Note: the PDK is modified. The flow below ran on ASAP7 with modified .lib files, in which the cells' delays, pin capacitances and power were randomly rescaled. The results are therefore not those of the original ASAP7. The other PDK files (.lef, .gds, wire RC) are unchanged.

### src/rtl/alu_issue_ctrl_pkg.sv
// Shared constants for the ALU issue controller: ALU function codes, opcodes, FSM states, flag layout.
package alu_issue_ctrl_pkg;

  localparam logic [5:0] FN_SLL   = 6'b000000;
  localparam logic [5:0] FN_SRL   = 6'b000010;
  localparam logic [5:0] FN_SRA   = 6'b000011;
  localparam logic [5:0] FN_SLLV  = 6'b000100;
  localparam logic [5:0] FN_ADDIU = 6'b000101;
  localparam logic [5:0] FN_SRLV  = 6'b000110;
  localparam logic [5:0] FN_SRAV  = 6'b000111;
  localparam logic [5:0] FN_ADDI  = 6'b001000;
  localparam logic [5:0] FN_SLTI  = 6'b001010;
  localparam logic [5:0] FN_SLTIU = 6'b001011;
  localparam logic [5:0] FN_ADD   = 6'b100000;
  localparam logic [5:0] FN_ADDU  = 6'b100001;
  localparam logic [5:0] FN_SUB   = 6'b100010;
  localparam logic [5:0] FN_SUBU  = 6'b100011;
  localparam logic [5:0] FN_AND   = 6'b100100;
  localparam logic [5:0] FN_OR    = 6'b100101;
  localparam logic [5:0] FN_XOR   = 6'b100110;
  localparam logic [5:0] FN_NOR   = 6'b100111;
  localparam logic [5:0] FN_SLT   = 6'b101010;
  localparam logic [5:0] FN_SLTU  = 6'b101011;

  localparam logic [5:0] OP_RTYPE = 6'b000000;
  localparam logic [5:0] OP_ADDI  = 6'b001000;
  localparam logic [5:0] OP_ADDIU = 6'b001001;
  localparam logic [5:0] OP_SLTI  = 6'b001010;
  localparam logic [5:0] OP_SLTIU = 6'b001011;
  localparam logic [5:0] OP_ANDI  = 6'b001100;
  localparam logic [5:0] OP_ORI   = 6'b001101;
  localparam logic [5:0] OP_XORI  = 6'b001110;
  localparam logic [5:0] OP_LUI   = 6'b001111;

  localparam int FLAG_N = 3;
  localparam int FLAG_Z = 2;
  localparam int FLAG_C = 1;
  localparam int FLAG_V = 0;

  typedef enum logic [1:0] {
    ST_IDLE,
    ST_DECODE,
    ST_EXEC,
    ST_WB
  } state_e;

  // Which flags an op may update: NZ only, +C, +C+V, +C+V with overflow trap.
  typedef enum logic [1:0] {
    CLS_NZ,
    CLS_NZC,
    CLS_NZCV,
    CLS_TRAP
  } op_cls_e;

  function automatic logic [31:0] sext16(input logic [15:0] imm);
    return {{16{imm[15]}}, imm};
  endfunction

endpackage

### src/rtl/alu_issue_ctrl_if.sv
// Instruction handshake, register-file read, ALU and writeback signals of the issue controller.
interface alu_issue_ctrl_if #(
  parameter int REG_AW = 5
);
  logic              instr_valid;
  logic              instr_ready;
  logic [31:0]       instr;
  logic [REG_AW-1:0] rs_addr;
  logic [REG_AW-1:0] rt_addr;
  logic [31:0]       rs_data;
  logic [31:0]       rt_data;
  logic [31:0]       alu_a;
  logic [31:0]       alu_b;
  logic [5:0]        alu_functn;
  logic [31:0]       alu_out;
  logic              alu_n;
  logic              alu_z;
  logic              alu_c;
  logic              alu_v;
  logic              wb_en;
  logic [REG_AW-1:0] wb_addr;
  logic [31:0]       wb_data;
  logic [3:0]        flags;
  logic              done;
  logic              illegal;
  logic              ovf_trap;

  modport master (
    input  instr_valid, instr, rs_data, rt_data, alu_out, alu_n, alu_z, alu_c, alu_v,
    output instr_ready, rs_addr, rt_addr, alu_a, alu_b, alu_functn,
           wb_en, wb_addr, wb_data, flags, done, illegal, ovf_trap
  );

  modport slave (
    output instr_valid, instr, rs_data, rt_data, alu_out, alu_n, alu_z, alu_c, alu_v,
    input  instr_ready, rs_addr, rt_addr, alu_a, alu_b, alu_functn,
           wb_en, wb_addr, wb_data, flags, done, illegal, ovf_trap
  );
endinterface

### src/rtl/alu_op_decode.sv
// Combinational MIPS decode: instruction + register data -> ALU function, operands, destination, flag class.
module alu_op_decode
  import alu_issue_ctrl_pkg::*;
(
  input  logic [31:0] instr_i,
  input  logic [31:0] rs_data_i,
  input  logic [31:0] rt_data_i,
  output logic [4:0]  rs_addr_o,
  output logic [4:0]  rt_addr_o,
  output logic [5:0]  functn_o,
  output logic [31:0] a_o,
  output logic [31:0] b_o,
  output logic [4:0]  dest_o,
  output op_cls_e     cls_o,
  output logic        legal_o
);

  logic [5:0]  opcode;
  logic [5:0]  funct;
  logic [4:0]  shamt;
  logic [15:0] imm;

  assign opcode    = instr_i[31:26];
  assign funct     = instr_i[5:0];
  assign shamt     = instr_i[10:6];
  assign imm       = instr_i[15:0];
  assign rs_addr_o = instr_i[25:21];
  assign rt_addr_o = instr_i[20:16];

  always_comb begin
    functn_o = FN_SLL;
    a_o      = rs_data_i;
    b_o      = rt_data_i;
    dest_o   = instr_i[20:16];
    cls_o    = CLS_NZ;
    legal_o  = 1'b0;
    case (opcode)
      OP_RTYPE: begin
        dest_o = instr_i[15:11];
        case (funct)
          FN_ADD, FN_ADDU, FN_SUB, FN_SUBU, FN_AND, FN_OR,
          FN_XOR, FN_NOR, FN_SLT, FN_SLTU: begin
            legal_o  = 1'b1;
            functn_o = funct;
          end
          FN_SLL, FN_SRL, FN_SRA: begin
            legal_o  = 1'b1;
            functn_o = funct;
            a_o      = rt_data_i;
            b_o      = {27'b0, shamt};
          end
          FN_SLLV, FN_SRLV, FN_SRAV: begin
            legal_o  = 1'b1;
            functn_o = funct;
            a_o      = rt_data_i;
            b_o      = {27'b0, rs_data_i[4:0]};
          end
          default: legal_o = 1'b0;
        endcase
        if (funct == FN_ADD || funct == FN_SUB) cls_o = CLS_TRAP;
        else if (funct == FN_SUBU)              cls_o = CLS_NZCV;
        else if (funct == FN_ADDU)              cls_o = CLS_NZC;
      end
      OP_ADDI: begin
        legal_o  = 1'b1;
        functn_o = FN_ADDI;
        b_o      = sext16(imm);
        cls_o    = CLS_TRAP;
      end
      OP_ADDIU: begin
        legal_o  = 1'b1;
        functn_o = FN_ADDIU;
        b_o      = sext16(imm);
        cls_o    = CLS_NZC;
      end
      OP_SLTI, OP_SLTIU: begin
        legal_o  = 1'b1;
        functn_o = opcode;
        b_o      = sext16(imm);
      end
      OP_ANDI, OP_ORI, OP_XORI: begin
        legal_o  = 1'b1;
        functn_o = opcode;
        b_o      = {16'b0, imm};
      end
      // LUI is issued as a 16-bit left shift so the ALU's own LUI code is never needed.
      OP_LUI: begin
        legal_o  = 1'b1;
        functn_o = FN_SLL;
        a_o      = {16'b0, imm};
        b_o      = 32'd16;
      end
      default: legal_o = 1'b0;
    endcase
  end

endmodule

### src/rtl/alu_issue_ctrl.sv
// Four-state issue controller (IDLE->DECODE->EXEC->WB) wrapping the ALU; one instruction at a time,
// instr_ready only in IDLE. Illegal encodings skip EXEC and retire with no writeback.
module alu_issue_ctrl
  import alu_issue_ctrl_pkg::*;
#(
  parameter int REG_AW      = 5,
  parameter bit TRAP_ON_OVF = 1'b1
) (
  input logic              clk,
  input logic              rst_n,
  alu_issue_ctrl_if.master bus
);

  state_e            state_q, state_d;
  logic [31:0]       instr_q, instr_d;
  logic [31:0]       alu_a_q, alu_a_d;
  logic [31:0]       alu_b_q, alu_b_d;
  logic [5:0]        functn_q, functn_d;
  logic [4:0]        dest_q, dest_d;
  op_cls_e           cls_q, cls_d;
  logic              wb_en_q, wb_en_d;
  logic [REG_AW-1:0] wb_addr_q, wb_addr_d;
  logic [31:0]       wb_data_q, wb_data_d;
  logic [3:0]        flags_q, flags_d;
  logic              done_q, done_d;
  logic              illegal_q, illegal_d;
  logic              trap_q, trap_d;
  logic              trap_hit;

  logic [4:0]  dec_rs_addr, dec_rt_addr, dec_dest;
  logic [5:0]  dec_functn;
  logic [31:0] dec_a, dec_b;
  op_cls_e     dec_cls;
  logic        dec_legal;

  alu_op_decode u_decode (
    .instr_i   (instr_q),
    .rs_data_i (bus.rs_data),
    .rt_data_i (bus.rt_data),
    .rs_addr_o (dec_rs_addr),
    .rt_addr_o (dec_rt_addr),
    .functn_o  (dec_functn),
    .a_o       (dec_a),
    .b_o       (dec_b),
    .dest_o    (dec_dest),
    .cls_o     (dec_cls),
    .legal_o   (dec_legal)
  );

  always_comb begin
    state_d   = state_q;
    instr_d   = instr_q;
    alu_a_d   = alu_a_q;
    alu_b_d   = alu_b_q;
    functn_d  = functn_q;
    dest_d    = dest_q;
    cls_d     = cls_q;
    flags_d   = flags_q;
    wb_en_d   = 1'b0;
    wb_addr_d = '0;
    wb_data_d = '0;
    done_d    = 1'b0;
    illegal_d = 1'b0;
    trap_d    = 1'b0;
    trap_hit  = 1'b0;
    case (state_q)
      ST_IDLE: begin
        if (bus.instr_valid) begin
          instr_d = bus.instr;
          state_d = ST_DECODE;
        end
      end
      ST_DECODE: begin
        if (dec_legal) begin
          alu_a_d  = dec_a;
          alu_b_d  = dec_b;
          functn_d = dec_functn;
          dest_d   = dec_dest;
          cls_d    = dec_cls;
          state_d  = ST_EXEC;
        end else begin
          done_d    = 1'b1;
          illegal_d = 1'b1;
          state_d   = ST_WB;
        end
      end
      ST_EXEC: begin
        trap_hit        = TRAP_ON_OVF && (cls_q == CLS_TRAP) && bus.alu_v;
        flags_d[FLAG_N] = bus.alu_n;
        flags_d[FLAG_Z] = bus.alu_z;
        if (cls_q != CLS_NZ)                         flags_d[FLAG_C] = bus.alu_c;
        if (cls_q == CLS_NZCV || cls_q == CLS_TRAP) flags_d[FLAG_V] = bus.alu_v;
        wb_en_d   = (dest_q != 5'd0) && !trap_hit;
        wb_addr_d = REG_AW'(dest_q);
        wb_data_d = bus.alu_out;
        done_d    = 1'b1;
        trap_d    = trap_hit;
        state_d   = ST_WB;
      end
      ST_WB:   state_d = ST_IDLE;
      default: state_d = ST_IDLE;
    endcase
  end

  always_ff @(posedge clk or negedge rst_n) begin
    if (!rst_n) begin
      state_q   <= ST_IDLE;
      instr_q   <= '0;
      alu_a_q   <= '0;
      alu_b_q   <= '0;
      functn_q  <= '0;
      dest_q    <= '0;
      cls_q     <= CLS_NZ;
      wb_en_q   <= 1'b0;
      wb_addr_q <= '0;
      wb_data_q <= '0;
      flags_q   <= '0;
      done_q    <= 1'b0;
      illegal_q <= 1'b0;
      trap_q    <= 1'b0;
    end else begin
      state_q   <= state_d;
      instr_q   <= instr_d;
      alu_a_q   <= alu_a_d;
      alu_b_q   <= alu_b_d;
      functn_q  <= functn_d;
      dest_q    <= dest_d;
      cls_q     <= cls_d;
      wb_en_q   <= wb_en_d;
      wb_addr_q <= wb_addr_d;
      wb_data_q <= wb_data_d;
      flags_q   <= flags_d;
      done_q    <= done_d;
      illegal_q <= illegal_d;
      trap_q    <= trap_d;
    end
  end

  assign bus.instr_ready = (state_q == ST_IDLE);
  assign bus.rs_addr     = REG_AW'(dec_rs_addr);
  assign bus.rt_addr     = REG_AW'(dec_rt_addr);
  assign bus.alu_a       = alu_a_q;
  assign bus.alu_b       = alu_b_q;
  assign bus.alu_functn  = functn_q;
  assign bus.wb_en       = wb_en_q;
  assign bus.wb_addr     = wb_addr_q;
  assign bus.wb_data     = wb_data_q;
  assign bus.flags       = flags_q;
  assign bus.done        = done_q;
  assign bus.illegal     = illegal_q;
  assign bus.ovf_trap    = trap_q;

endmodule

### src/flat_wrapper.sv
// flat-port wrapper written by rule: the top's interface ports become plain ports
module alu_issue_ctrl_flat import alu_issue_ctrl_pkg::*;
#(
  parameter int REG_AW      = 5,
  parameter bit TRAP_ON_OVF = 1'b1
)
  (clk, rst_n, bus_instr_valid, bus_instr, bus_rs_data, bus_rt_data, bus_alu_out, bus_alu_n, bus_alu_z, bus_alu_c, bus_alu_v, bus_instr_ready, bus_rs_addr, bus_rt_addr, bus_alu_a, bus_alu_b, bus_alu_functn, bus_wb_en, bus_wb_addr, bus_wb_data, bus_flags, bus_done, bus_illegal, bus_ovf_trap);
  alu_issue_ctrl_if #(.REG_AW(REG_AW)) bus_i ();
  input logic clk;
  input logic rst_n;
  input wire logic [$bits(bus_i.instr_valid)-1:0] bus_instr_valid;
  input wire logic [$bits(bus_i.instr)-1:0] bus_instr;
  input wire logic [$bits(bus_i.rs_data)-1:0] bus_rs_data;
  input wire logic [$bits(bus_i.rt_data)-1:0] bus_rt_data;
  input wire logic [$bits(bus_i.alu_out)-1:0] bus_alu_out;
  input wire logic [$bits(bus_i.alu_n)-1:0] bus_alu_n;
  input wire logic [$bits(bus_i.alu_z)-1:0] bus_alu_z;
  input wire logic [$bits(bus_i.alu_c)-1:0] bus_alu_c;
  input wire logic [$bits(bus_i.alu_v)-1:0] bus_alu_v;
  output wire logic [$bits(bus_i.instr_ready)-1:0] bus_instr_ready;
  output wire logic [$bits(bus_i.rs_addr)-1:0] bus_rs_addr;
  output wire logic [$bits(bus_i.rt_addr)-1:0] bus_rt_addr;
  output wire logic [$bits(bus_i.alu_a)-1:0] bus_alu_a;
  output wire logic [$bits(bus_i.alu_b)-1:0] bus_alu_b;
  output wire logic [$bits(bus_i.alu_functn)-1:0] bus_alu_functn;
  output wire logic [$bits(bus_i.wb_en)-1:0] bus_wb_en;
  output wire logic [$bits(bus_i.wb_addr)-1:0] bus_wb_addr;
  output wire logic [$bits(bus_i.wb_data)-1:0] bus_wb_data;
  output wire logic [$bits(bus_i.flags)-1:0] bus_flags;
  output wire logic [$bits(bus_i.done)-1:0] bus_done;
  output wire logic [$bits(bus_i.illegal)-1:0] bus_illegal;
  output wire logic [$bits(bus_i.ovf_trap)-1:0] bus_ovf_trap;
  assign bus_i.instr_valid = bus_instr_valid;
  assign bus_i.instr = bus_instr;
  assign bus_i.rs_data = bus_rs_data;
  assign bus_i.rt_data = bus_rt_data;
  assign bus_i.alu_out = bus_alu_out;
  assign bus_i.alu_n = bus_alu_n;
  assign bus_i.alu_z = bus_alu_z;
  assign bus_i.alu_c = bus_alu_c;
  assign bus_i.alu_v = bus_alu_v;
  assign bus_instr_ready = bus_i.instr_ready;
  assign bus_rs_addr = bus_i.rs_addr;
  assign bus_rt_addr = bus_i.rt_addr;
  assign bus_alu_a = bus_i.alu_a;
  assign bus_alu_b = bus_i.alu_b;
  assign bus_alu_functn = bus_i.alu_functn;
  assign bus_wb_en = bus_i.wb_en;
  assign bus_wb_addr = bus_i.wb_addr;
  assign bus_wb_data = bus_i.wb_data;
  assign bus_flags = bus_i.flags;
  assign bus_done = bus_i.done;
  assign bus_illegal = bus_i.illegal;
  assign bus_ovf_trap = bus_i.ovf_trap;
  alu_issue_ctrl #(.REG_AW(REG_AW), .TRAP_ON_OVF(TRAP_ON_OVF)) u_core (.clk(clk), .rst_n(rst_n), .bus(bus_i));
endmodule
### config.mk
export PLATFORM = asap7
export DESIGN_NAME = alu_issue_ctrl_flat
export DESIGN_NICKNAME = d
export VERILOG_FILES = /design/src/rtl/alu_issue_ctrl_pkg.sv /design/src/rtl/alu_issue_ctrl_if.sv /design/src/rtl/alu_op_decode.sv /design/src/rtl/alu_issue_ctrl.sv /design/src/flat_wrapper.sv
export SDC_FILE = /design/constraint.sdc
export NUM_CORES = 1
export LEC_CHECK = 0
export BUFFER_PORTS_ARGS = -buffer_cell BUFx2_ASAP7_75t_R
export CAP_MARGIN = 5
export CORE_MARGIN = 1
export CORE_UTILIZATION = 59
export CORNER = WC
export DETAILED_ROUTE_END_ITERATION = 12
export PLACE_DENSITY = 0.89
export SYNTH_ARGS = -nofsm -noshare
export SYNTH_HDL_FRONTEND = slang
export SYNTH_HIERARCHICAL = 1
export SYNTH_MINIMUM_KEEP_SIZE = 0
export SYNTH_SLANG_ARGS = --single-unit
export WC_NLDM_LIB_FILES = /design/modified/asap7sc7p5t_AO_RVT_SS_nldm_211120.lib /design/modified/asap7sc7p5t_INVBUF_RVT_SS_nldm_220122.lib /design/modified/asap7sc7p5t_OA_RVT_SS_nldm_211120.lib /design/modified/asap7sc7p5t_SIMPLE_RVT_SS_nldm_211120.lib /design/modified/asap7sc7p5t_SEQ_RVT_SS_nldm_220123.lib
### constraint.sdc
# times in ps, capacitances in fF
create_clock -name clk -period 2730 [get_ports clk]
set_input_delay 136.5 -clock clk [delete_from_list [all_inputs] [get_ports clk]]
set_output_delay 136.5 -clock clk [all_outputs]
set_load 5 [all_outputs]
### asap7_excerpts/config.mk
# From asap7/config.mk (excerpt)
# The design's config.mk overrides what is set with ?=.
export DONT_USE_CELLS          = *x1p*_ASAP7* *xp*_ASAP7*
export DONT_USE_CELLS          += SDF* ICG*
export MIN_ROUTING_LAYER       ?= M2
export MIN_CLK_ROUTING_LAYER   ?= M4
export MAX_ROUTING_LAYER       ?= M7
### asap7_excerpts/tech.lef
# From asap7/lef/asap7_tech_1x_201209.lef (excerpt)
LAYER M2
  TYPE ROUTING ;
  DIRECTION HORIZONTAL ;
  WIDTH 0.018 ;
  PITCH 0.045 0.036 ;
END M2
LAYER M3
  TYPE ROUTING ;
  DIRECTION VERTICAL ;
  PITCH 0.036 ;
  WIDTH 0.018 ;
END M3
LAYER M4
  TYPE ROUTING ;
  DIRECTION HORIZONTAL ;
  PITCH 0.048 ;
  WIDTH 0.024 ;
END M4
LAYER M5
  TYPE ROUTING ;
  DIRECTION VERTICAL ;
  PITCH 0.048 ;
  WIDTH 0.024 ;
END M5
LAYER M6
  TYPE ROUTING ;
  DIRECTION HORIZONTAL ;
  PITCH 0.064 ;
  WIDTH 0.032 ;
END M6
LAYER M7
  TYPE ROUTING ;
  DIRECTION VERTICAL ;
  PITCH 0.064 ;
  WIDTH 0.032 ;
  TYPE ROUTING ;
  DIRECTION VERTICAL ;
END M7
# From asap7/lef/asap7sc7p5t_28_R_1x_220121a.lef (excerpt)
SITE asap7sc7p5t
  CLASS CORE ;
  SIZE 0.054 BY 0.270 ;
END asap7sc7p5t
### asap7_excerpts/setRC.tcl
# From asap7/setRC.tcl (excerpt)
# kohm/um and fF/um, for estimates until the routed wires are extracted.
set_layer_rc -layer M2 -resistance 4.62311E-02 -capacitance 1.84542E-01
set_layer_rc -layer M3 -resistance 3.63251E-02 -capacitance 1.53955E-01
set_layer_rc -layer M4 -resistance 2.03083E-02 -capacitance 1.89434E-01
set_layer_rc -layer M5 -resistance 1.93005E-02 -capacitance 1.71593E-01
set_layer_rc -layer M6 -resistance 1.18619E-02 -capacitance 1.76146E-01
set_layer_rc -layer M7 -resistance 1.25311E-02 -capacitance 1.47030E-01
set_wire_rc -signal -resistance 3.23151E-02 -capacitance 1.73323E-01
set_wire_rc -clock -resistance 5.13971E-02 -capacitance 1.44549E-01
### asap7_excerpts/modified/cells.lib
/* modified .lib (not the original values) */
/* An excerpt, not the whole library; the values are the modified ones that the flow read. Cells:
   for some kinds of gate, the type with the most total area after synthesis. Some cells of the
   worst setup path after synthesis are included. Some of that path's arcs have their delay table,
   with only the index points near the path's slews and loads. The other tables are samples, cut to
   their first index points. Units and nominal conditions, the same in each file, are given once.
   Everything else is left out. */
/* /design/modified/asap7sc7p5t_AO_RVT_SS_nldm_211120.lib (modified) */
library (asap7sc7p5t_AO_RVT_SS_nldm_211120) {
  delay_model : table_lookup;
  capacitive_load_unit (1,ff);
  leakage_power_unit : "1pW";
  time_unit : "1ps";
  voltage_unit : "1V";
  input_threshold_pct_fall : 50;
  input_threshold_pct_rise : 50;
  nom_voltage : 0.63;
  output_threshold_pct_fall : 50;
  output_threshold_pct_rise : 50;
  slew_lower_threshold_pct_fall : 10;
  slew_lower_threshold_pct_rise : 10;
  slew_upper_threshold_pct_fall : 90;
  slew_upper_threshold_pct_rise : 90;
  lu_table_template (delay_template_7x7_x1) {
    variable_1 : input_net_transition;
    variable_2 : total_output_net_capacitance;
  }
  power_lut_template (power_template_7x7_x1) {
    variable_1 : input_transition_time;
    variable_2 : total_output_net_capacitance;
  }
  cell (AO21x1_ASAP7_75t_R) {
    area : 0.08748;
    leakage_power () {
      value : 2010.42;
    }
    pin (Y) {
      direction : output;
      function : "(A1 * A2) + (B)";
      timing () {
        related_pin : "A1";
        timing_sense : positive_unate;
        timing_type : combinational;
        cell_rise (delay_template_7x7_x1) {
          index_1 ("20, 40");
          index_2 ("0.72, 1.44, 2.88");
          values ( \
            "28.7779, 34.0706, 43.8818", \
            "33.2189, 38.5778, 48.4352" \
          );
        }
      }
      internal_power () {
        related_pin : "B";
        when : "(!A1 * !A2)";
        rise_power (power_template_7x7_x1) {
          index_1 ("5, 10, 20");
          index_2 ("0.72, 1.44, 2.88");
          values ( \
            "0.11642, 0.120239, 0.123158", \
            "0.113048, 0.117015, 0.120209", \
            "0.106847, 0.110357, 0.114332" \
          );
        }
      }
    }
    pin (A1) {
      direction : input;
      capacitance : 0.38588;
    }
    pin (A2) {
      direction : input;
      capacitance : 0.396189;
    }
    pin (B) {
      direction : input;
      capacitance : 0.396856;
    }
  }
}
/* /design/modified/asap7sc7p5t_INVBUF_RVT_SS_nldm_220122.lib (modified) */
library (asap7sc7p5t_INVBUF_RVT_SS_nldm_211120) {
  lu_table_template (delay_template_7x7_x1) {
    variable_1 : input_net_transition;
    variable_2 : total_output_net_capacitance;
  }
  power_lut_template (power_template_7x7_x1) {
    variable_1 : input_transition_time;
    variable_2 : total_output_net_capacitance;
  }
  cell (BUFx2_ASAP7_75t_R) {
    area : 0.0729;
    leakage_power () {
      value : 4450.72;
    }
    pin (Y) {
      direction : output;
      function : "A";
      timing () {
        related_pin : "A";
        timing_sense : positive_unate;
        timing_type : combinational;
        cell_rise (delay_template_7x7_x1) {
          index_1 ("5, 10, 20, 40, 80, 160");
          index_2 ("2.88, 5.76, 11.52");
          values ( \
            "54.9539, 72.826, 107.388", \
            "58.5074, 76.1956, 110.908", \
            "65.0652, 82.9538, 117.531", \
            "77.6924, 95.5976, 130.019", \
            "96.8225, 114.962, 149.627", \
            "123.408, 141.685, 176.558" \
          );
        }
      }
      internal_power () {
        related_pin : "A";
        rise_power (power_template_7x7_x1) {
          index_1 ("5, 10");
          index_2 ("1.44, 2.88, 5.76");
          values ( \
            "0.214986, 0.224778, 0.232442", \
            "0.212014, 0.221478, 0.229223" \
          );
        }
      }
    }
    pin (A) {
      direction : input;
      capacitance : 0.481175;
    }
  }
  cell (INVx1_ASAP7_75t_R) {
    area : 0.04374;
    leakage_power () {
      value : 1619.39;
    }
    pin (Y) {
      direction : output;
      function : "!A";
      timing () {
        related_pin : "A";
        timing_sense : negative_unate;
        timing_type : combinational;
        cell_fall (delay_template_7x7_x1) {
          index_1 ("20, 40, 80, 160");
          index_2 ("0.72, 1.44, 2.88");
          values ( \
            "18.117, 23.478, 32.9918", \
            "24.4295, 32.0056, 43.4169", \
            "32.9455, 43.8667, 59.8778", \
            "44.5824, 59.6629, 81.7257" \
          );
        }
      }
    }
    pin (A) {
      direction : input;
      capacitance : 0.64243;
    }
  }
}
/* /design/modified/asap7sc7p5t_OA_RVT_SS_nldm_211120.lib (modified) */
library (asap7sc7p5t_OA_RVT_SS_nldm_211120) {
  lu_table_template (delay_template_7x7_x1) {
    variable_1 : input_net_transition;
    variable_2 : total_output_net_capacitance;
  }
  cell (OA21x2_ASAP7_75t_R) {
    area : 0.10206;
    leakage_power () {
      value : 3718.56;
    }
    pin (Y) {
      direction : output;
      function : "(A1 * B) + (A2 * B)";
      timing () {
        related_pin : "A1";
        timing_sense : positive_unate;
        timing_type : combinational;
        cell_rise (delay_template_7x7_x1) {
          index_1 ("5, 10, 20");
          index_2 ("1.44, 2.88");
          values ( \
            "35.9348, 42.8394", \
            "37.7568, 44.6709", \
            "41.865, 48.7462" \
          );
        }
      }
    }
    pin (A1) {
      direction : input;
      capacitance : 0.461705;
    }
    pin (A2) {
      direction : input;
      capacitance : 0.488632;
    }
    pin (B) {
      direction : input;
      capacitance : 0.478447;
    }
  }
}
/* /design/modified/asap7sc7p5t_SIMPLE_RVT_SS_nldm_211120.lib (modified) */
library (asap7sc7p5t_SIMPLE_RVT_SS_nldm_211120) {
  lu_table_template (delay_template_7x7_x1) {
    variable_1 : input_net_transition;
    variable_2 : total_output_net_capacitance;
  }
  cell (AND4x1_ASAP7_75t_R) {
    area : 0.10206;
    leakage_power () {
      value : 2531.62;
    }
    pin (Y) {
      direction : output;
      function : "(A * B * C * D)";
      timing () {
        related_pin : "B";
        timing_sense : positive_unate;
        timing_type : combinational;
        cell_rise (delay_template_7x7_x1) {
          index_1 ("20, 40, 80");
          index_2 ("0.72, 1.44, 2.88");
          values ( \
            "81.1059, 93.1076, 113.08", \
            "89.8248, 101.55, 121.485", \
            "104.768, 116.943, 137.378" \
          );
        }
      }
    }
    pin (A) {
      direction : input;
      capacitance : 0.409265;
    }
    pin (B) {
      direction : input;
      capacitance : 0.378096;
    }
    pin (C) {
      direction : input;
      capacitance : 0.375409;
    }
    pin (D) {
      direction : input;
      capacitance : 0.389596;
    }
  }
  cell (NAND2x1_ASAP7_75t_R) {
    area : 0.08748;
    leakage_power () {
      value : 2121.39;
    }
    pin (Y) {
      direction : output;
      function : "(!A) + (!B)";
      timing () {
        related_pin : "A";
        timing_sense : negative_unate;
        timing_type : combinational;
        cell_rise (delay_template_7x7_x1) {
          index_1 ("5, 10, 20");
          index_2 ("0.72, 1.44");
          values ( \
            "29.2866, 38.573", \
            "32.5035, 41.8697", \
            "39.4251, 48.7344" \
          );
        }
      }
    }
    pin (A) {
      direction : input;
      capacitance : 0.878654;
    }
    pin (B) {
      direction : input;
      capacitance : 0.878222;
    }
  }
  cell (NOR2x1_ASAP7_75t_R) {
    area : 0.08748;
    leakage_power () {
      value : 1595.99;
    }
    pin (Y) {
      direction : output;
      function : "(!A * !B)";
    }
    pin (A) {
      direction : input;
      capacitance : 1.01542;
    }
    pin (B) {
      direction : input;
      capacitance : 1.03211;
    }
  }
  cell (NOR2x2_ASAP7_75t_R) {
    area : 0.1458;
    pin (Y) {
      direction : output;
      function : "(!A * !B)";
      timing () {
        related_pin : "B";
        timing_sense : negative_unate;
        timing_type : combinational;
        cell_rise (delay_template_7x7_x1) {
          index_1 ("80, 160, 320");
          index_2 ("1.44, 2.88, 5.76, 11.52");
          values ( \
            "34.8995, 46.4887, 64.8814, 93.07", \
            "42.247, 58.0202, 82.7412, 120.241", \
            "50.2599, 70.5111, 103.699, 153.67" \
          );
        }
      }
    }
    pin (A) {
      direction : input;
      capacitance : 1.95494;
    }
    pin (B) {
      direction : input;
      capacitance : 2.0814;
    }
  }
  cell (OR3x1_ASAP7_75t_R) {
    area : 0.08748;
    leakage_power () {
      value : 1982.87;
    }
    pin (Y) {
      direction : output;
      function : "(A) + (B) + (C)";
    }
    pin (A) {
      direction : input;
      capacitance : 0.499753;
    }
    pin (B) {
      direction : input;
      capacitance : 0.464922;
    }
    pin (C) {
      direction : input;
      capacitance : 0.465396;
    }
  }
  cell (OR5x1_ASAP7_75t_R) {
    area : 0.11664;
    pin (Y) {
      direction : output;
      function : "(A) + (B) + (C) + (D) + (E)";
      timing () {
        related_pin : "C";
        timing_sense : positive_unate;
        timing_type : combinational;
        cell_fall (delay_template_7x7_x1) {
          index_1 ("20, 40");
          index_2 ("1.44, 2.88, 5.76");
          values ( \
            "120.423, 137.851, 166.12", \
            "125.736, 143.176, 171.357" \
          );
        }
      }
    }
    pin (A) {
      direction : input;
      capacitance : 0.439583;
    }
    pin (B) {
      direction : input;
      capacitance : 0.395612;
    }
    pin (C) {
      direction : input;
      capacitance : 0.394207;
    }
    pin (D) {
      direction : input;
      capacitance : 0.395371;
    }
    pin (E) {
      direction : input;
      capacitance : 0.42922;
    }
  }
  cell (TIEHIx1_ASAP7_75t_R) {
    area : 0.04374;
    leakage_power () {
      value : 2.46017;
    }
    pin (H) {
      direction : output;
      function : "1";
    }
  }
}
/* /design/modified/asap7sc7p5t_SEQ_RVT_SS_nldm_220123.lib (modified) */
library (asap7sc7p5t_SEQ_RVT_SS_nldm_220123) {
  lu_table_template (delay_template_7x7) {
    variable_1 : input_net_transition;
    variable_2 : total_output_net_capacitance;
  }
  power_lut_template (passive_power_template_7x1) {
    variable_1 : input_transition_time;
  }
  cell (DFFASRHQNx1_ASAP7_75t_R) {
    area : 0.37908;
    leakage_power () {
      value : 8369.18;
    }
    pin (QN) {
      direction : output;
      function : "IQN";
      timing () {
        related_pin : "CLK";
        timing_sense : non_unate;
        timing_type : rising_edge;
        cell_rise (delay_template_7x7) {
          index_1 ("5, 10");
          index_2 ("0.72, 1.44, 2.88, 5.76");
          values ( \
            "76.9193, 85.2127, 98.9649, 121.726", \
            "78.7982, 87.1066, 100.855, 123.615" \
          );
        }
      }
    }
    pin (CLK) {
      direction : input;
      capacitance : 0.403603;
      internal_power () {
        when : "(!D * !RESETN * !SETN * !QN)";
        rise_power (passive_power_template_7x1) {
          index_1 ("5, 10");
          values ( \
            "0.341751, 0.339221" \
          );
        }
      }
    }
    pin (D) {
      direction : input;
      capacitance : 0.490864;
    }
    pin (RESETN) {
      direction : input;
      capacitance : 0.654743;
    }
    pin (SETN) {
      direction : input;
      capacitance : 0.954561;
    }
    ff (IQN,IQNN) {
      clear : "!SETN";
      clocked_on : "CLK";
      next_state : "!D";
      preset : "!RESETN";
    }
  }
}
# results with the modified .lib
# The excerpt's cells in the synthesized netlist
[synth_cells_by_type]
columns = ["lib_cell", "count", "total_area_um2"]
rows = [
  ["DFFASRHQNx1", 156, 59.136],
  ["BUFx2", 209, 15.236],
  ["AO21x1", 173, 15.134],
  ["AND4x1", 78, 7.961],
  ["INVx1", 179, 7.829],
  ["NOR2x1", 36, 3.149],
  ["OA21x2", 5, 0.510],
  ["OR3x1", 5, 0.437],
  ["NAND2x1", 4, 0.350],
  ["NOR2x2", 1, 0.146],
  ["OR5x1", 1, 0.117],
  ["TIEHIx1", 1, 0.044],
  ["types not in the excerpt (22)", 235, 25.063],
  ["all cells", 1083, 135.113],
]

# Cell delays on the worst setup path before layout
# Ideal clock, no wire load.
[synth_path_start]
kind = "register to register"
launch_clock_arrival_ps = 0.0
[synth_path_arcs]
columns = ["lib_cell", "arc", "edge_in_out", "input_transition_ps", "output_load_fF", "arc_delay_ps", "t_out_ps"]
rows = [
  ["DFFASRHQNx1", "CLK -> QN", "rise -> rise", 0.0, 1.63, 85.1, 85.1],
  ["INVx1", "A -> Y", "rise -> fall", 45.2, 0.90, 27.5, 112.7],
  ["BUFx4f", "A -> Y", "fall -> fall", 28.1, 4.27, 67.5, 180.1],
  ["OR5x1", "C -> Y", "fall -> fall", 33.7, 3.16, 144.3, 324.4],
  ["NOR2x2", "B -> Y", "fall -> rise", 80.4, 3.37, 49.7, 374.1],
  ["BUFx6f", "A -> Y", "rise -> rise", 65.6, 5.06, 76.9, 450.9],
  ["BUFx6f", "A -> Y", "rise -> rise", 37.3, 5.85, 65.9, 516.8],
  ["AO21x1", "A1 -> Y", "rise -> rise", 38.3, 0.48, 31.1, 547.9],
  ["BUFx2", "A -> Y", "rise -> rise", 15.2, 3.05, 62.9, 610.8],
  ["BUFx2", "A -> Y", "rise -> rise", 51.1, 4.09, 90.6, 701.4],
  ["BUFx2", "A -> Y", "rise -> rise", 65.8, 3.78, 95.7, 797.1],
  ["AND4x1", "B -> Y", "rise -> rise", 63.0, 0.39, 93.0, 890.1],
  ["AO21x1", "B -> Y", "rise -> rise", 36.3, 0.56, 29.1, 919.1],
  ["BUFx3", "A -> Y", "rise -> rise", 18.1, 0.49, 44.3, 963.5],
]
[synth_path_end]
arrival_time_ps = 963.5
required_ps = 2694.0
setup_slack_ps = 1730.5

# results with the modified .lib
==> results.txt <==
Tcrit/Tclk final: 40.0%
Worst-path clk slew: 55 ps
Status: completed
CP Launch Type: flop
Vias in the first global route: 9825
Register area: 59.1 um2
Adder-cell area share of the yosys netlist: 0%
Top Layer Used: M5
M3 routed WL: 1.72 mm
WL/cell: 2.22 um
Crit-path cells: INVx1, INVx1, OA211x2, AO21x1, AO21x2, INVx1, OR3x1, BUFx3, AO21x1
GRT overflow: 0
Max Slew Vio Count: 0
Die X: 17.1 um
Core Footprint: 224 um2
Nets@finish: 1534
Compound-Gate Fraction of Synth Area: 17.8%
CP Capture Type: flop
Max-cap viol count: 0
Yosys synthesis warning count: 34
Critical Path Slowest Stage Cell: BUFx3
Detailed Routing Iterations Pass 1: 4
Post-synthesis simple-gate area fraction: 13.9%
H-tree Lvls: 4
Wl on M2: 1.03 mm
Starting Density: 60.4%
Row count: 55
Leakage: 3090 nW
Pin slew with the least headroom to its limit: 306 ps
Hold crit path type: in2reg
Via count: 10611
Final ANT Viol Nets: 0
Critical Path RT: 2946 ps
DRC viols: 0
Global-route wire length before repair: 5.17 mm
Critical path arrival: 1309 ps
Final WS setup: 1637 ps
DRT iter0 DRCs: 344
Sequential fraction of the synthesis area: 43.8%
RSZ-0062 raised after global routing: no
CP dominant cell by count: INVx1
Rel. slew slack: 4.43%
Multi-input gate area: 42.9 um2
Buf+Inv Stages, Crit Path: 4
Crit path largest cell delay: 214 ps
Vias per cell: 6.97
Kind of critical path: reg2reg
DRT Wirelength: 3.38 mm
Tot Pwr: 0.000367 W
DP HPWL: 2.14 mm
Critical Path Fanout Max: 47
Max Clock Skew: 19.1 ps
Mapped cell area: 135 um2
Final hold vios: 0
DR WL M4: 479 um
Die area: 294 um2
Register bit count reported by yosys: 156
Xor and xnor area share after synthesis: 0%
Placer Congestion: 0.574
Fillcell total: 918
Clock buffer depth: 2
Library cells used by synthesis: 34
Cell count after synthesis: 1083
IO Port Bufs: 260
Worst skew pair latency: 255 ps
DIE HEIGHT: 17.1 um
Worst IR Drop VDD: 0.000985 V
Root buf cell: BUFx4
Layout area overhead: 18.4%
TritonCTS clock tree: built
Design area: 160 um2
Final number of setup-violating endpoints: 0
Diode count: 0
Worst Setup Slack post-DPL: 1678 ps
Num ports: 261
Largest family of logic cells by synthesized area: buffers and inverters
CTS sink count: 156
Total track usage: 13.6%
Period minus WS final: 1093 ps
Pwr/cell area: 2300 nW/um2
Largest net degree at the start of global routing: 86
Max Freq: 0.915 GHz
Post-route setup TNS: 0 ps
Dpl cell area: 140 um2
Ratio of cells with drive above 1 in the final layout: 36.8%
Num CTS Buffers: 17
CP delay by family, top: compound AO/OA/AOI/OAI gates
Synth Area per Inst: 0.125 um2
## worst reg2reg max path: cells and delay by family, from the launching register on
family                 cells  stage delay [ps]
AO/OA/AOI/OAI              4              407
buffers and inverters      4              379
flip-flops                 1              112
AND/OR/NAND/NOR            1              158
## kinds of logic after synthesis
| logic type | count (synthesis) |
|---|---|
| buffers and inverters | 488 |
| AO/OA/AOI/OAI | 239 |
| AND/OR/NAND/NOR | 198 |
| flip-flops | 156 |
| other | 2 |
## synth_stat cells
cell type | n | area, um2
OR2x2 | 3 | 0.262
DFFASRHQNx1 | 156 | 59.1
BUFx6f | 8 | 1.17
BUFx4f | 2 | 0.233
OR3x1 | 5 | 0.437
INVx2 | 1 | 0.0583
OA21x2 | 5 | 0.510
AND2x4 | 1 | 0.146
AND5x1 | 2 | 0.233
AO221x1 | 5 | 0.729
AND2x2 | 17 | 1.49
BUFx3 | 85 | 7.44
NAND3x1 | 1 | 0.160
AO31x2 | 2 | 0.467
OR5x1 | 1 | 0.117
AOI21x1 | 3 | 0.350
INVx1 | 179 | 7.83
TIELOx1 | 1 | 0.0437
BUFx12f | 4 | 1.05
AO22x1 | 2 | 0.262
NAND2x1 | 4 | 0.350
OR4x1 | 2 | 0.204
AO32x1 | 28 | 3.27
AO21x1 | 173 | 15.1
TIEHIx1 | 1 | 0.0437
NOR2x1 | 36 | 3.15
AOI211x1 | 16 | 2.80
NOR2x2 | 1 | 0.146
AND3x1 | 46 | 4.02
BUFx2 | 209 | 15.2
OAI21x1 | 1 | 0.117
OA211x2 | 4 | 0.467
AND4x1 | 78 | 7.96
AND3x2 | 1 | 0.102
## cell usage in the layout, fill, tap and decap left out, types with 2 or more instances in the layout
cell type / instances
BUFx2: 437
INVx1: 178
AO21x1: 172
DFFASRHQNx1: 156
TIEHIx1: 156
AND4x1: 78
AND3x1: 46
NOR2x1: 36
AO32x1: 28
AND2x2: 17
BUFx10: 16
AOI211x1: 16
BUFx3: 8
OR3x1: 5
OA21x2: 5
AO221x1: 5
NAND2x1: 4
OA211x2: 4
BUFx6f: 4
CKINVDCx5p33: 3
INVx4: 3
OR2x2: 3
AOI21x1: 3
INVx5: 2
INVx6: 2
CKINVDCx8: 2
INVx8: 2
CKINVDCx6p67: 2
OR4x1: 2
AND5x1: 2
AO22x1: 2
AO31x2: 2
## power breakdown
part | internal, W | leakage (nW) | switching [W]
logic | 0.0000786 | 2150 | 0.0000889
clock network | 0.0000379 | 238 | 0.0000254
registers | 0.000124 | 701 | 0.0000101
## metrics by stage
step,hold WS (ps),utilization (%),std cells
2_1_floorplan,108,-,1238
3_3_place_gp,111,62.7,1311
3_5_place_dp,110,62.7,1311
4_1_cts,0.0530,71.4,1519
5_1_grt,3.85,71.5,1522
6_report,12.1,71.5,1522
## registers in the layout, indices dropped and copies added (netlist names), 2 cells and up
register / count
u_core/bus.wb_addr: 5
u_core/instr_q: 32
u_core/state_q: 2
u_core/bus.alu_b: 32
u_core/bus.alu_functn: 6
u_core/bus.alu_a: 32
u_core/bus.wb_data: 32
u_core/cls_q: 2
u_core/bus.flags: 4
u_core/dest_q: 5
## final cells by class
cell class | instances | area share [%]
inverters | 180 | 4.96
multi-input cells | 437 | 26.8
well taps | 110 | 2.01
flip-flops and latches | 156 | 37.0
repair buffers | 450 | 20.8
clock inverters | 15 | 2.01
tie cells | 157 | 4.29
clock buffers | 17 | 2.11
## path summary, 6_finish.rpt
check | start | endpoint | slack (ps) | cells after the start
worst max-delay path | u_core/instr_q[3] | u_core/bus.alu_a[7] | 1637 | 9
min in group asynchronous | rst_n | u_core/instr_q[24] | 33 | 3
worst min-delay path | bus_rt_data[1] | u_core/bus.alu_b[1] | 12 | 4
worst min register to register | u_core/bus.alu_functn[5] | u_core/bus.alu_functn[5] | 110 | 2
worst max register to register | u_core/instr_q[3] | u_core/bus.alu_a[7] | 1637 | 9
max in group asynchronous | rst_n | u_core/bus.alu_b[21] | 2393 | 4
## repair_timing
action / CTS / global route
hold buffers: 176 / 3
setup buffers: 0 / 0
hold endpoints to repair: 165 / 3
## metal layers
| metal | up-vias | track usage (%) |
|---|---|---|
| M7 | - | 0 |
| M6 | 0 | 0 |
| M1 | 3796 | - |
| M2 | 5445 | 29.6 |
| M5 | 0 | 4.40 |
| M3 | 1201 | 28.4 |
| M4 | 169 | 4.24 |
Note: power is estimated with default switching activity, not from simulation.
